===== src/rtl/up_down_counter_param.sv =====
// up_down_counter_param: up/down counter over 0..MAX_VAL with clear, load, wrap/saturate and sticky overflow.
// Defining UP_DOWN_COUNTER_PRESCALE_EN adds a prescaler so that a step happens only every PRESCALE enabled cycles.
module up_down_counter_param #(
    parameter int               WIDTH    = 4,
    parameter logic [WIDTH-1:0] MAX_VAL  = {WIDTH{1'b1}},
    parameter int               SATURATE = 0,
    parameter int               PRESCALE = 1
) (
    input  logic             clk,
    input  logic             reset_n,
    input  logic             enable,
    input  logic             up_down,
    input  logic             clr,
    input  logic             load,
    input  logic [WIDTH-1:0] load_val,
    output logic [WIDTH-1:0] count,
    output logic             tc,
    output logic             ovf
);

    if (WIDTH < 1 || WIDTH > 32 || PRESCALE < 1) begin : g_bad_cfg
        $error("up_down_counter_param: WIDTH must be 1..32 and PRESCALE >= 1");
    end

    logic [WIDTH-1:0] count_q, count_d, up_nxt, dn_nxt;
    logic             ovf_q, ovf_d;
    logic             at_top, at_bot, step, presc_tc;

`ifdef UP_DOWN_COUNTER_PRESCALE_EN
    localparam int PW = PRESCALE > 1 ? $clog2(PRESCALE) : 1;
    logic [PW-1:0] presc_q, presc_d;
    assign presc_tc = presc_q == PW'(PRESCALE - 1);
    // clr/load discard any partial prescale interval
    always_comb presc_d = (clr || load) ? '0 : !enable ? presc_q : presc_tc ? '0 : presc_q + PW'(1);
    always_ff @(posedge clk or negedge reset_n) begin
        if (!reset_n) presc_q <= '0;
        else          presc_q <= presc_d;
    end
`else
    assign presc_tc = 1'b1;
`endif

    assign at_top = count_q == MAX_VAL;
    assign at_bot = count_q == '0;
    assign step   = enable && !clr && !load && presc_tc;
    assign up_nxt = at_top ? (SATURATE != 0 ? MAX_VAL : '0) : count_q + WIDTH'(1);
    assign dn_nxt = at_bot ? (SATURATE != 0 ? '0 : MAX_VAL) : count_q - WIDTH'(1);

    always_comb begin
        count_d = clr ? '0 : load ? (load_val > MAX_VAL ? MAX_VAL : load_val) : step ? (up_down ? up_nxt : dn_nxt) : count_q;
        ovf_d   = clr ? 1'b0 : ovf_q | (step & (up_down ? at_top : at_bot));
    end

    always_ff @(posedge clk or negedge reset_n) begin
        if (!reset_n) begin
            count_q <= '0;
            ovf_q   <= 1'b0;
        end else begin
            count_q <= count_d;
            ovf_q   <= ovf_d;
        end
    end

    assign count = count_q;
    assign ovf   = ovf_q;
    assign tc    = enable & ((up_down & at_top) | (~up_down & at_bot));

endmodule


===== config.mk =====
export PLATFORM = ihp-sg13g2
export DESIGN_NAME = up_down_counter_param
export DESIGN_NICKNAME = d
export VERILOG_FILES = /design/src/rtl/up_down_counter_param.sv
export SDC_FILE = /design/constraint.sdc
export NUM_CORES = 1
export LEC_CHECK = 0
export BUFFER_PORTS_ARGS = -buffer_cell sg13g2_buf_2
export CORE_AREA = 20 20 83 86
export DETAILED_ROUTE_END_ITERATION = 16
export DIE_AREA = 0 0 103 106
export HOLD_SLACK_MARGIN = 0.1
export PLACE_DENSITY = 0.42
export SLEW_MARGIN = 20
export SYNTH_ARGS = -nofsm -noshare
export SYNTH_HDL_FRONTEND = slang
export SYNTH_SLANG_ARGS = --single-unit
export TNS_END_PERCENT = 50

===== constraint.sdc =====
create_clock -name clk -period 1 [get_ports clk]
set_clock_uncertainty 0.15 [all_clocks]
set_input_delay 0.1 -clock clk [delete_from_list [all_inputs] [get_ports clk]]
set_output_delay 0.1 -clock clk [all_outputs]
set_load 0.03 [all_outputs]

### Yosys cells after proc, flatten, opt, wreduce, memory -nomap -nowiden

Index checks and enable logic that the tools add are counted.
Widths: inputs -> output; s select.

| operators by class | value |
|---|---|
| divide/modulo/power cells | 0 |
| reduce and logical (&&, ||, !) cells | 6 |
| mux-type cells | 8 |
| shift operators | 0 |
| magnitude comparators | 0 |
| $mul | 0 |
| bitwise logic cells | 7 |
| equal/unequal tests | 1 |
| add/sub/neg operators | 2 |

Operators by type and width:

| kind | count |
|---|---|
| $mux 4 | 6 |
| $add 4x1->4 const B | 1 |
| $and 1x1->1 | 4 |
| $eq 4x4->1 const B | 1 |
| $logic_not 4->1 | 1 |
| $sub 4x1->4 const B | 1 |
| $reduce_bool 3->1 | 1 |
| $logic_and 1x1->1 | 2 |
| $logic_not 1->1 | 2 |
| $mux 1 | 2 |
| $or 1x1->1 | 2 |
| $not 1->1 | 1 |

| storage, ports and cells | value |
|---|---|
| bits in latches | 0 |
| memories | 0 |
| register bits after elaboration | 5 |
| output and inout bits | 6 |
| RAM bits | 0 |
| bits of input ports | 10 |
| logic and storage cells | 26 |
| bits in read-only memories | 0 |

### Longest topological paths before layout

Gate-level depths: netlist (run 1).

| logic depth | value |
|---|---|
| word-level depth | 6 |
| gate-level depth with buffers | 4 |
| gate-level depth less buffers | 4 |

### Least setup slack after synthesis (run 1)

No wires, ideal clock.

| timing path | value |
|---|---|
| kind | register -> output |
| start | register count_q[0], in the netlist count[0] |
| end | output tc |
| required time | 750 ps |
| path buffers | 0 |
| setup slack | -42 ps |
| stages on the path, launching flop included | 4 |
| arrival | 792 ps |
| path through | dfrbpq_1 and4_1 mux2_2 and2_1 |

| between the ends | value |
|---|---|
| longest elaborated chain between the ends | 4 |
| elaborated cells on any way between the ends | 6 |

Ends and longest elaborated chain:

| what | RTL line | text |
|---|---|---|
| start: declaration | 25 | `logic [WIDTH-1:0] count_q, count_d, up_nxt, dn_nxt;` |
| start signal: assignment | 59 | `count_q <= count_d;` |
| $eq 4x4->1 / $logic_not 4->1 (equally long branches) | 43, 44 |  |
| $and 1x1->1 | 66 | `assign tc = enable & ((up_down & at_top) \| (~up_down & at_bot));` |
| $or 1x1->1 (*) | 66 |  |
| $and 1x1->1 (*) | 66 |  |
| end: declaration | 17 | `output logic tc,` |

Mark *: on every way between the ends. The rest lies on a longest branch, timed or not.

### Final worst setup path (run 1)

| timing path | value |
|---|---|
| start | register count_q[2], in the netlist count[2] |
| end | output tc |

The elaborated chain is that of the path after synthesis.

==> results of run 1 <==
==> state kept, by name, indices dropped and copies added (netlist names) <==
register / flops
count: 4
ovf: 1
==> kinds of logic after synthesis <==
| group | synth area share |
|---|---|
| AO/OA/AOI/OAI | 0.1307 |
| XOR/XNOR | 0.1046 |
| buffers and inverters | 0.01961 |
| flip-flops | 0.4412 |
| multiplexers | 0.03595 |
| AND/OR/NAND/NOR | 0.2680 |
==> synth_stat cells <==
master / instances
inv_1: 2
nor3_1: 1
and3_1: 1
nand4_1: 1
and2_1: 1
xnor2_1: 1
nor2b_1: 1
nor4_2: 1
and4_1: 1
or4_1: 1
nand2_1: 3
nor2_1: 1
xor2_1: 3
mux2_2: 1
a21oi_1: 4
o21ai_1: 4
nand3_1: 2
dfrbpq_1: 5
==> final timing paths <==
check / slack (ns) / endpoint
max: -0.08 / tc
min: 0.11 / ovf
max reg2reg: 0.01 / count[3]
min reg2reg: 0.14 / ovf
max in group asynchronous: 0.30 / count[0]
min in group asynchronous: 0.38 / count[2]
==> final cells by class <==
| class | count | area [sq um] |
|---|---|---|
| Multi-Input combinational cell | 27 | 304.8 |
| Clock inverter | 1 | 5.443 |
| Inverter | 2 | 12.70 |
| Clock buffer | 3 | 27.22 |
| Timing Repair Buffer | 31 | 339.3 |
| Fill cell | 270 | 2834 |
| Sequential cell | 5 | 250.4 |
==> routing by layer <==
layer | global-route usage | wire length, microns | part of all wire | up-vias
Metal2 | 0.04736 | 689 | 0.44 | 168
Metal4 | 0 | 0 | 0 | 0
Metal1 | - | - | - | 195
Metal3 | 0.03950 | 860 | 0.55 | 0
Metal5 | 0 | 0 | 0 | -
==> power by group through the flow <==
| stage | sequential, mW | combinational (mW) | clock (mW) |
|---|---|---|---|
| floorplan | 0.317 | 0.0350 | 0 |
| global placement | 0.306 | 0.0878 | 0 |
| detailed placement | 0.306 | 0.0866 | 0 |
| CTS | 0.298 | 0.127 | 0.120 |
| global route | 0.300 | 0.137 | 0.134 |
| finish | 0.299 | 0.126 | 0.114 |
==> timing repair <==
action / CTS / global route
pin swaps: 2 / 3
hold buffers: 8 / 0
setup buffers: 9 / 0
resized for setup: 2 / 4
hold endpoints to repair: 10 / 0
endpoints found under the setup margin: 1 / 6
==> per-stage QoR <==
step                      power [mW]  setup TNS (ns)  instances
after CTS                     0.5443        -0.09220         70
after global routing          0.5701         -0.2949         69
final                         0.5391        -0.08225         69
after detailed placement      0.3924               0         49
after global placement        0.3942               0         49
after floorplan               0.3519               0         34
==> critical path, stage by stage, from the launching register on <==
cell      delay [ns]
dfrbpq_2        0.20
nor4_2          0.16
mux2_2          0.15
and2_1          0.10
buf_8           0.08
==> flow_summary.toml, run 1 <==
[status]
status = "finished with violations"
violations = "setup timing"

[floorplanning]
die_w_microns = 103
start_util = 0.1471
nWellTaps = 0
fp.dieH_microns = 106
coreArea_sq_mm = 0.003774
rows = 16
dieArea_sq_mm = 0.01092
design.portCount = 16

[clock_network]
clk_pin_slew_ns = 0.04
cts_max_path_buffers = 2
numCtsBuffers = 3
insertion_delay_ns = 0.14
root_buffer = "buf_2"
tritoncts = "done"
cts_sinks = 5
h-tree-depth = 1

[power]
leakagePower_nw = 181.0
power.internal_mw = 0.4182
clkPwrFrac = 0.212
p_switching_mw = 0.1207
pwr-share-comb = 0.233
p_per_area_mw_per_mm2 = 573.6
swShare = 0.2240
p_seq_frac = 0.555
ir_drop_uv = 3578

[routing]
drt_iter0_drc = 20
drt-pass1-iter-count = 3
routed_via_density = 5.261
vias = 363
avgRoutedWirePerCell_microns = 22.46
wl_mm = 1.550
antenna_left = 0
drc_errors = 0

[global_routing]
grt_pass1_vias = 419
grt_max_degree = 7
grt_pass1_wl_mm = 2.419
antenna_found_initial = 0
grt-ovfl-total = 0
gr-usage-all-layers = 0.02148

[critical_path]
r2r-start = "count[2]"
worstPathRequired_ns = 0.75
critPathCaptureType = "output port"
cp-start-kind = "flop"
r2r.worst_path.cells = 5
crit_start = "count[2]"
arrival_ns = 0.83
worstPathMaxFanout = 4
crit_type = "reg -> out"

[finish]
fin_area_sq_um = 939.9
final_util = 0.2490
antenna_cells = 0
mostFrequentLayoutCells = "18 x buf_2, 7 x dlygate4sd3_1, 7 x buf_1"
syn_to_final_growth_pct = 69.28
final_layout_size_suffix_gt1_frac = 0.3768
nets = 80
final_common_cell = "buf_2"

[placed_design]
port_buffers = 15
placed_cell_area_sq_um = 696.7
dp.final_hpwl_mm = 1.142
gp_congestion = 0.5100
pre_cts_ws_ns = 0.03202

[logic_synthesis]
synth_seq_area_share = 0.4412
ys_top_cells_by_area = "dfrbpq_1 44%, xor2_1 7.8%, a21oi_1 6.5%, o21ai_1 6.5%, nand2_1 3.9%"
ys_types = 18
yosysTopAreaCellShare = 0.4412
ys_seq_elements = 5
synth_top_area_cell = "dfrbpq_1"
synth_area_sq_um = 555.2
synth.net_count = 44
avgSynthCellArea_sq_um = 16.33
syn_inst = 34
synth_warnings = 1

[min_path]
worstHoldPathCells = 4
hp-start = "enable"
hp-class = "in -> reg"

[sta]
fmax_mhz = 924.0
slew_viol_final = 0
finalCriticalPeriod_ns = 1.082
finalWorstSetupSlack_ns = -0.08225
relSlewSlack = 0.9482
tightest_slew_ns = 0.1298
final.period_utilization = 1.082
setup_violations = 1
fanout_violations = 0
finalHoldViolCount = 0
whs_ns = 0.1067
rsz0062_at_grt = "yes"

[flow_run]
max_cap_viol_count = 0
Note: power is estimated with default switching activity, not from simulation.
==> inputs of run 2 (changes only) <==
==> constraint.sdc (replaced) <==
create_clock -name clk -period 1 [get_ports clk]
set_clock_uncertainty 0.15 [all_clocks]
set_input_delay 0.05 -clock clk [delete_from_list [all_inputs] [get_ports clk]]
set_output_delay 0.05 -clock clk [all_outputs]
set_load 0.03 [all_outputs]
==> flow_summary.toml, run 2 (synthesis results as in run 1) <==
[power]
p_seq_frac = 0.550
swShare = 0.2250
leakagePower_nw = 180.9
ir_drop_uv = 3432
p_switching_mw = 0.1224
power.internal_mw = 0.4213
p_per_area_mw_per_mm2 = 563.5
pwr-share-comb = 0.240
clkPwrFrac = 0.210

[finish]
fin_cells = 72
final_layout_size_suffix_gt1_frac = 0.3333
largest_register_ffs = 4
nets = 83
syn_to_final_growth_pct = 73.86
mostFrequentLayoutCells = "18 x buf_2, 9 x dlygate4sd3_1, 9 x buf_1"
final_common_cell = "buf_2"
antenna_cells = 0
final_util = 0.2558

[global_routing]
antenna_found_initial = 0
grt_max_degree = 7
gr-usage-all-layers = 0.02331
grt-ovfl-total = 0
grt_pass1_vias = 429
grt_pass1_wl_mm = 2.635

[critical_path]
path_delay_family = "simple AND/OR/NAND/NOR gates"
r2r.worst_path.cells = 5
cp-start-kind = "flop"
crit_path_max_incr_delay_ns = 0.19
arrival_ns = 0.82
path_cells = "nor4_2 > mux2_2 > and2_1 > buf_8"
worstPathMaxFanout = 3
r2r-start = "count[1]"
slowest_stage = "dfrbpq_2"
reg2reg_setup_slack_ns = 0
worstPathRequired_ns = 0.80
crit_type = "reg -> out"
path_buf_inv = 1
critPathCaptureType = "output port"
timing.rr.end = "count[2]"

[floorplanning]
start_util = 0.1471
coreArea_sq_mm = 0.003774
fp.dieH_microns = 106
die_w_microns = 103
design.portCount = 16
rows = 16
nWellTaps = 0
dieArea_sq_mm = 0.01092

[clock_network]
insertion_delay_ns = 0.14
clk_pin_slew_ns = 0.04
cts_max_path_buffers = 2
root_buffer = "buf_2"
cts_sinks = 5
tritoncts = "done"
numCtsBuffers = 3
h-tree-depth = 1

[routing]
route.metal4.wl_microns = 49
wl_metal3_microns = 824
antenna_left = 0
avgRoutedWirePerCell_microns = 23.49
drt_iter0_drc = 31
vias = 391
drc_errors = 0
wl_mm = 1.691
top_layer_used = "Metal4"
drt-pass1-iter-count = 2
routed_via_density = 5.431
wl_metal2_microns = 818

[sta]
setup_violations = 2
rsz0062_at_grt = "yes"
finalWorstSetupSlack_ns = -0.02218
finalCriticalPeriod_ns = 1.022
whs_ns = 0.1458
finalHoldViolCount = 0
final.period_utilization = 1.022
fanout_violations = 0
tightest_slew_ns = 0.1238
fmax_mhz = 978.3
relSlewSlack = 0.9506
slew_viol_final = 0

[placed_design]
dp.final_hpwl_mm = 1.168
port_buffers = 15
gp_congestion = 0.5107
post-place-cells = 49
pre_cts_ws_ns = 0.03880

[status]
status = "finished with violations"
violations = "setup timing"

[min_path]
hp-start = "up_down"
hp-class = "in -> reg"
worstHoldPathCells = 5
hold_end = "count[1]"

[flow_run]
max_cap_viol_count = 0
## run 2: layout make-up
class	instances	area [sq um]
inverter	2	10.89
fill	272	2809
multi-input combinational	27	299.4
timing repair buffer	34	372.0
clock buffer	3	27.22
sequential	5	250.4
clock inverter	1	5.443
## run 2: metal layers
layer | vias up | global-route usage
Metal4 | 0 | 0.001379
Metal2 | 184 | 0.05931
Metal3 | 6 | 0.03621
Metal1 | 201 | -
Metal5 | - | 0
## run 2: what timing repair did
| action | CTS | global route |
|---|---|---|
| endpoints found under the hold margin | 10 | 0 |
| hold buffers | 9 | 0 |
| pin swaps | 2 | 5 |
| setup buffers | 9 | 1 |
| resized for setup | 2 | 1 |
| setup endpoints to repair | 1 | 4 |
## run 2: per-stage QoR
stage | TNS, ns | instance area (sq um) | total power [mW]
6_report | -0.02342 | 965.3 | 0.5439
5_1_grt | -0.1356 | 965.3 | 0.5689
4_1_cts | -0.02094 | 956.2 | 0.5445
3_3_place_gp | 0 | 696.7 | 0.3942
2_1_floorplan | 0 | 560.7 | 0.3519
3_5_place_dp | 0 | 696.7 | 0.3926
## run 2: worst max-delay path by stage
| stage | from | end | slack [ns] | depth (start not counted) |
|---|---|---|---|---|
| 6_report | count[2] | tc | -0.02 | 4 |
| 3_3_place_gp | count[0] | count[3] | 0.04 | 4 |
| 4_1_cts | count[2] | tc | -0.02 | 4 |
| 2_1_floorplan | count[0] | count[3] | 0.05 | 4 |
| 5_1_grt | count[1] | tc | -0.06 | 4 |
| 3_5_place_dp | count[0] | count[3] | 0.04 | 4 |
## run 2: power groups by stage
stage,Combinational (mW),Sequential (mW),Clock (mW)
floorplan,0.0350,0.317,0
global placement,0.0880,0.306,0
detailed placement,0.0864,0.306,0
CTS,0.130,0.298,0.117
global route,0.141,0.300,0.128
finish,0.130,0.299,0.114
## run 2: worst min-delay path: stages
cell and delay (ns):
buf_2 0.09, xnor2_1 0.09, nand2_1 0.06, nand4_1 0.05, nand3_1 0.06
==> inputs of run 3 (changes only) <==
- PLACE_DENSITY: 0.42 -> 0.41
- clock period: 1 -> 1.22 ns (I/O delays scaled with it)
==> flow_summary.toml, run 3 (synthesis results as in run 1) <==
[status]
status = "complete, no violations"

[clock_network]
clk_pin_slew_ns = 0.04
h-tree-depth = 1
numCtsBuffers = 3
cts_sinks = 5
insertion_delay_ns = 0.14
cts_max_path_buffers = 2
root_buffer = "buf_2"
tritoncts = "done"

[placed_design]
port_buffers = 15
pre_cts_ws_ns = 0.2317
gp_congestion = 0.5004
placed_cell_area_sq_um = 691.3

[power]
p_seq_frac = 0.561
p_switching_mw = 0.09566
ir_drop_uv = 3511
pwr-share-comb = 0.222
p_per_area_mw_per_mm2 = 469.4
power.internal_mw = 0.3402
p_total_mw = 0.4361
leakagePower_nw = 182.7
swShare = 0.2194
clkPwrFrac = 0.216

[critical_path]
arrival_ns = 0.91
critPathCaptureType = "output port"
slowest_stage = "dfrbpq_1"
endpoint = "tc"
r2r.worst_path.cells = 4
crit_cells = 4
r2r-start = "count[0]"
cp-start-kind = "flop"
crit_start = "count[1]"
path_buf_inv = 1
path_cells = "nor4_2 > mux2_2 > and2_1 > buf_2"
timing.rr.end = "count[0]"
worstPathMaxFanout = 7
crit_path_max_incr_delay_ns = 0.23
crit_type = "reg -> out"
path_delay_family = "simple AND/OR/NAND/NOR gates"
worstPathRequired_ns = 1.01
reg2reg_setup_slack_ns = 0.11

[floorplanning]
nWellTaps = 0
dieArea_sq_mm = 0.01092
rows = 16
coreArea_sq_mm = 0.003774
start_util = 0.1471
fp.dieH_microns = 106
die_w_microns = 103
design.portCount = 16

[routing]
vias = 346
drt_iter0_drc = 13
routed_via_density = 5.242
antenna_left = 0
drt-pass1-iter-count = 2
wl_mm = 1.541
drc_errors = 0
avgRoutedWirePerCell_microns = 23.35

[global_routing]
antenna_found_initial = 0
grt_max_degree = 8
gr-usage-all-layers = 0.02033
grt_pass1_wl_mm = 2.282
grt-ovfl-total = 0
grt_pass1_vias = 407

[sta]
slew_viol_final = 0
finalHoldViolCount = 0
relSlewSlack = 0.9434
rsz0062_at_grt = "no"
setup_violations = 0
tightest_slew_ns = 0.1419
finalWorstSetupSlack_ns = 0.09858
fmax_mhz = 891.7
final.period_utilization = 0.9192
setup_tns_ns = 0
fanout_violations = 0
finalCriticalPeriod_ns = 1.121
whs_ns = 0.1084

[min_path]
hp-class = "in -> reg"

[finish]
mostFrequentLayoutCells = "18 x buf_2, 12 x dlygate4sd3_1, 4 x a21oi_1, 4 x o21ai_1, 4 x dfrbpq_1"
fin_area_sq_um = 929.0
antenna_cells = 0
largest_register_ffs = 4
register_area_sq_um = 246.8
final_layout_size_suffix_gt1_frac = 0.3182
final_common_cell = "buf_2"
syn_to_final_growth_pct = 67.32
multi_input_area_sq_um = 299.4
fill_cells = 272
nets = 77

[flow_run]
max_cap_viol_count = 0
run 3: cell types whose count changed in the layout (fill, tap and decap cells not counted):
| cell | previous run | this run |
|---|---|---|
| dfrbpq_1 | 2 | 4 |
| dlygate4sd3_1 | 9 | 12 |
| dfrbpq_2 | 3 | 1 |
| buf_8 | 1 | 0 |
| buf_1 | 9 | 1 |
run 3: worst min path at each step:
| stage | startpoint | endpoint | slack, ns | cells past startpoint |
|---|---|---|---|---|
| 2_1_floorplan | clr | count[0] | -0.04 | 1 |
| 3_3_place_gp | clr | count[0] | 0.06 | 2 |
| 3_5_place_dp | clr | count[0] | 0.06 | 2 |
| 4_1_cts | enable | count[1] | 0.10 | 4 |
| 5_1_grt | enable | count[1] | 0.13 | 4 |
| 6_report | enable | count[1] | 0.11 | 4 |
run 3: power groups by stage:
stage | clock network [mW] | registers [mW] | logic, mW
after floorplan | 0 | 0.257 | 0.0286
after global placement | 0 | 0.248 | 0.0728
after detailed placement | 0 | 0.248 | 0.0714
after CTS | 0.0982 | 0.245 | 0.0953
after global routing | 0.107 | 0.246 | 0.104
final | 0.0943 | 0.245 | 0.0970
run 3: worst reg2reg max path, delay by kind of cell (launching register included):
kind            cells  stage delay, ns
flops               1            0.21
buf+inv             1            0.38
xor+xnor            1            0.11
simple gates        1            0.07
compound gates      1            0.07
run 3: layout make-up:
class                   instances  share of cell area
clock buffers                   3             0.02930
repair buffers                 28              0.3652
flip-flops and latches          5              0.2656
clock inverters                 1            0.005859
inverters                       2             0.01172
multi-input cells              27              0.3223
run 3: through the flow:
stage                 util  cells
global route        0.2462     66
global placement    0.1832     49
finish              0.2462     66
detailed placement  0.1832     49
CTS                 0.2438     65
floorplan                -     34
run 3: per-layer routing:
| layer | share of wire | wire, microns | global-route usage |
|---|---|---|---|
| Metal4 | 0.0052 | 8 | 0 |
| Metal3 | 0.56 | 861 | 0.03687 |
| Metal2 | 0.44 | 671 | 0.04552 |
| Metal5 | 0 | 0 | 0 |
run 3: repair_timing:
action	in CTS	in global routing
hold endpoints to repair	10	0
setup endpoints to repair	0	1
hold buffers	12	0
setup buffers	0	1
resized for setup	0	1
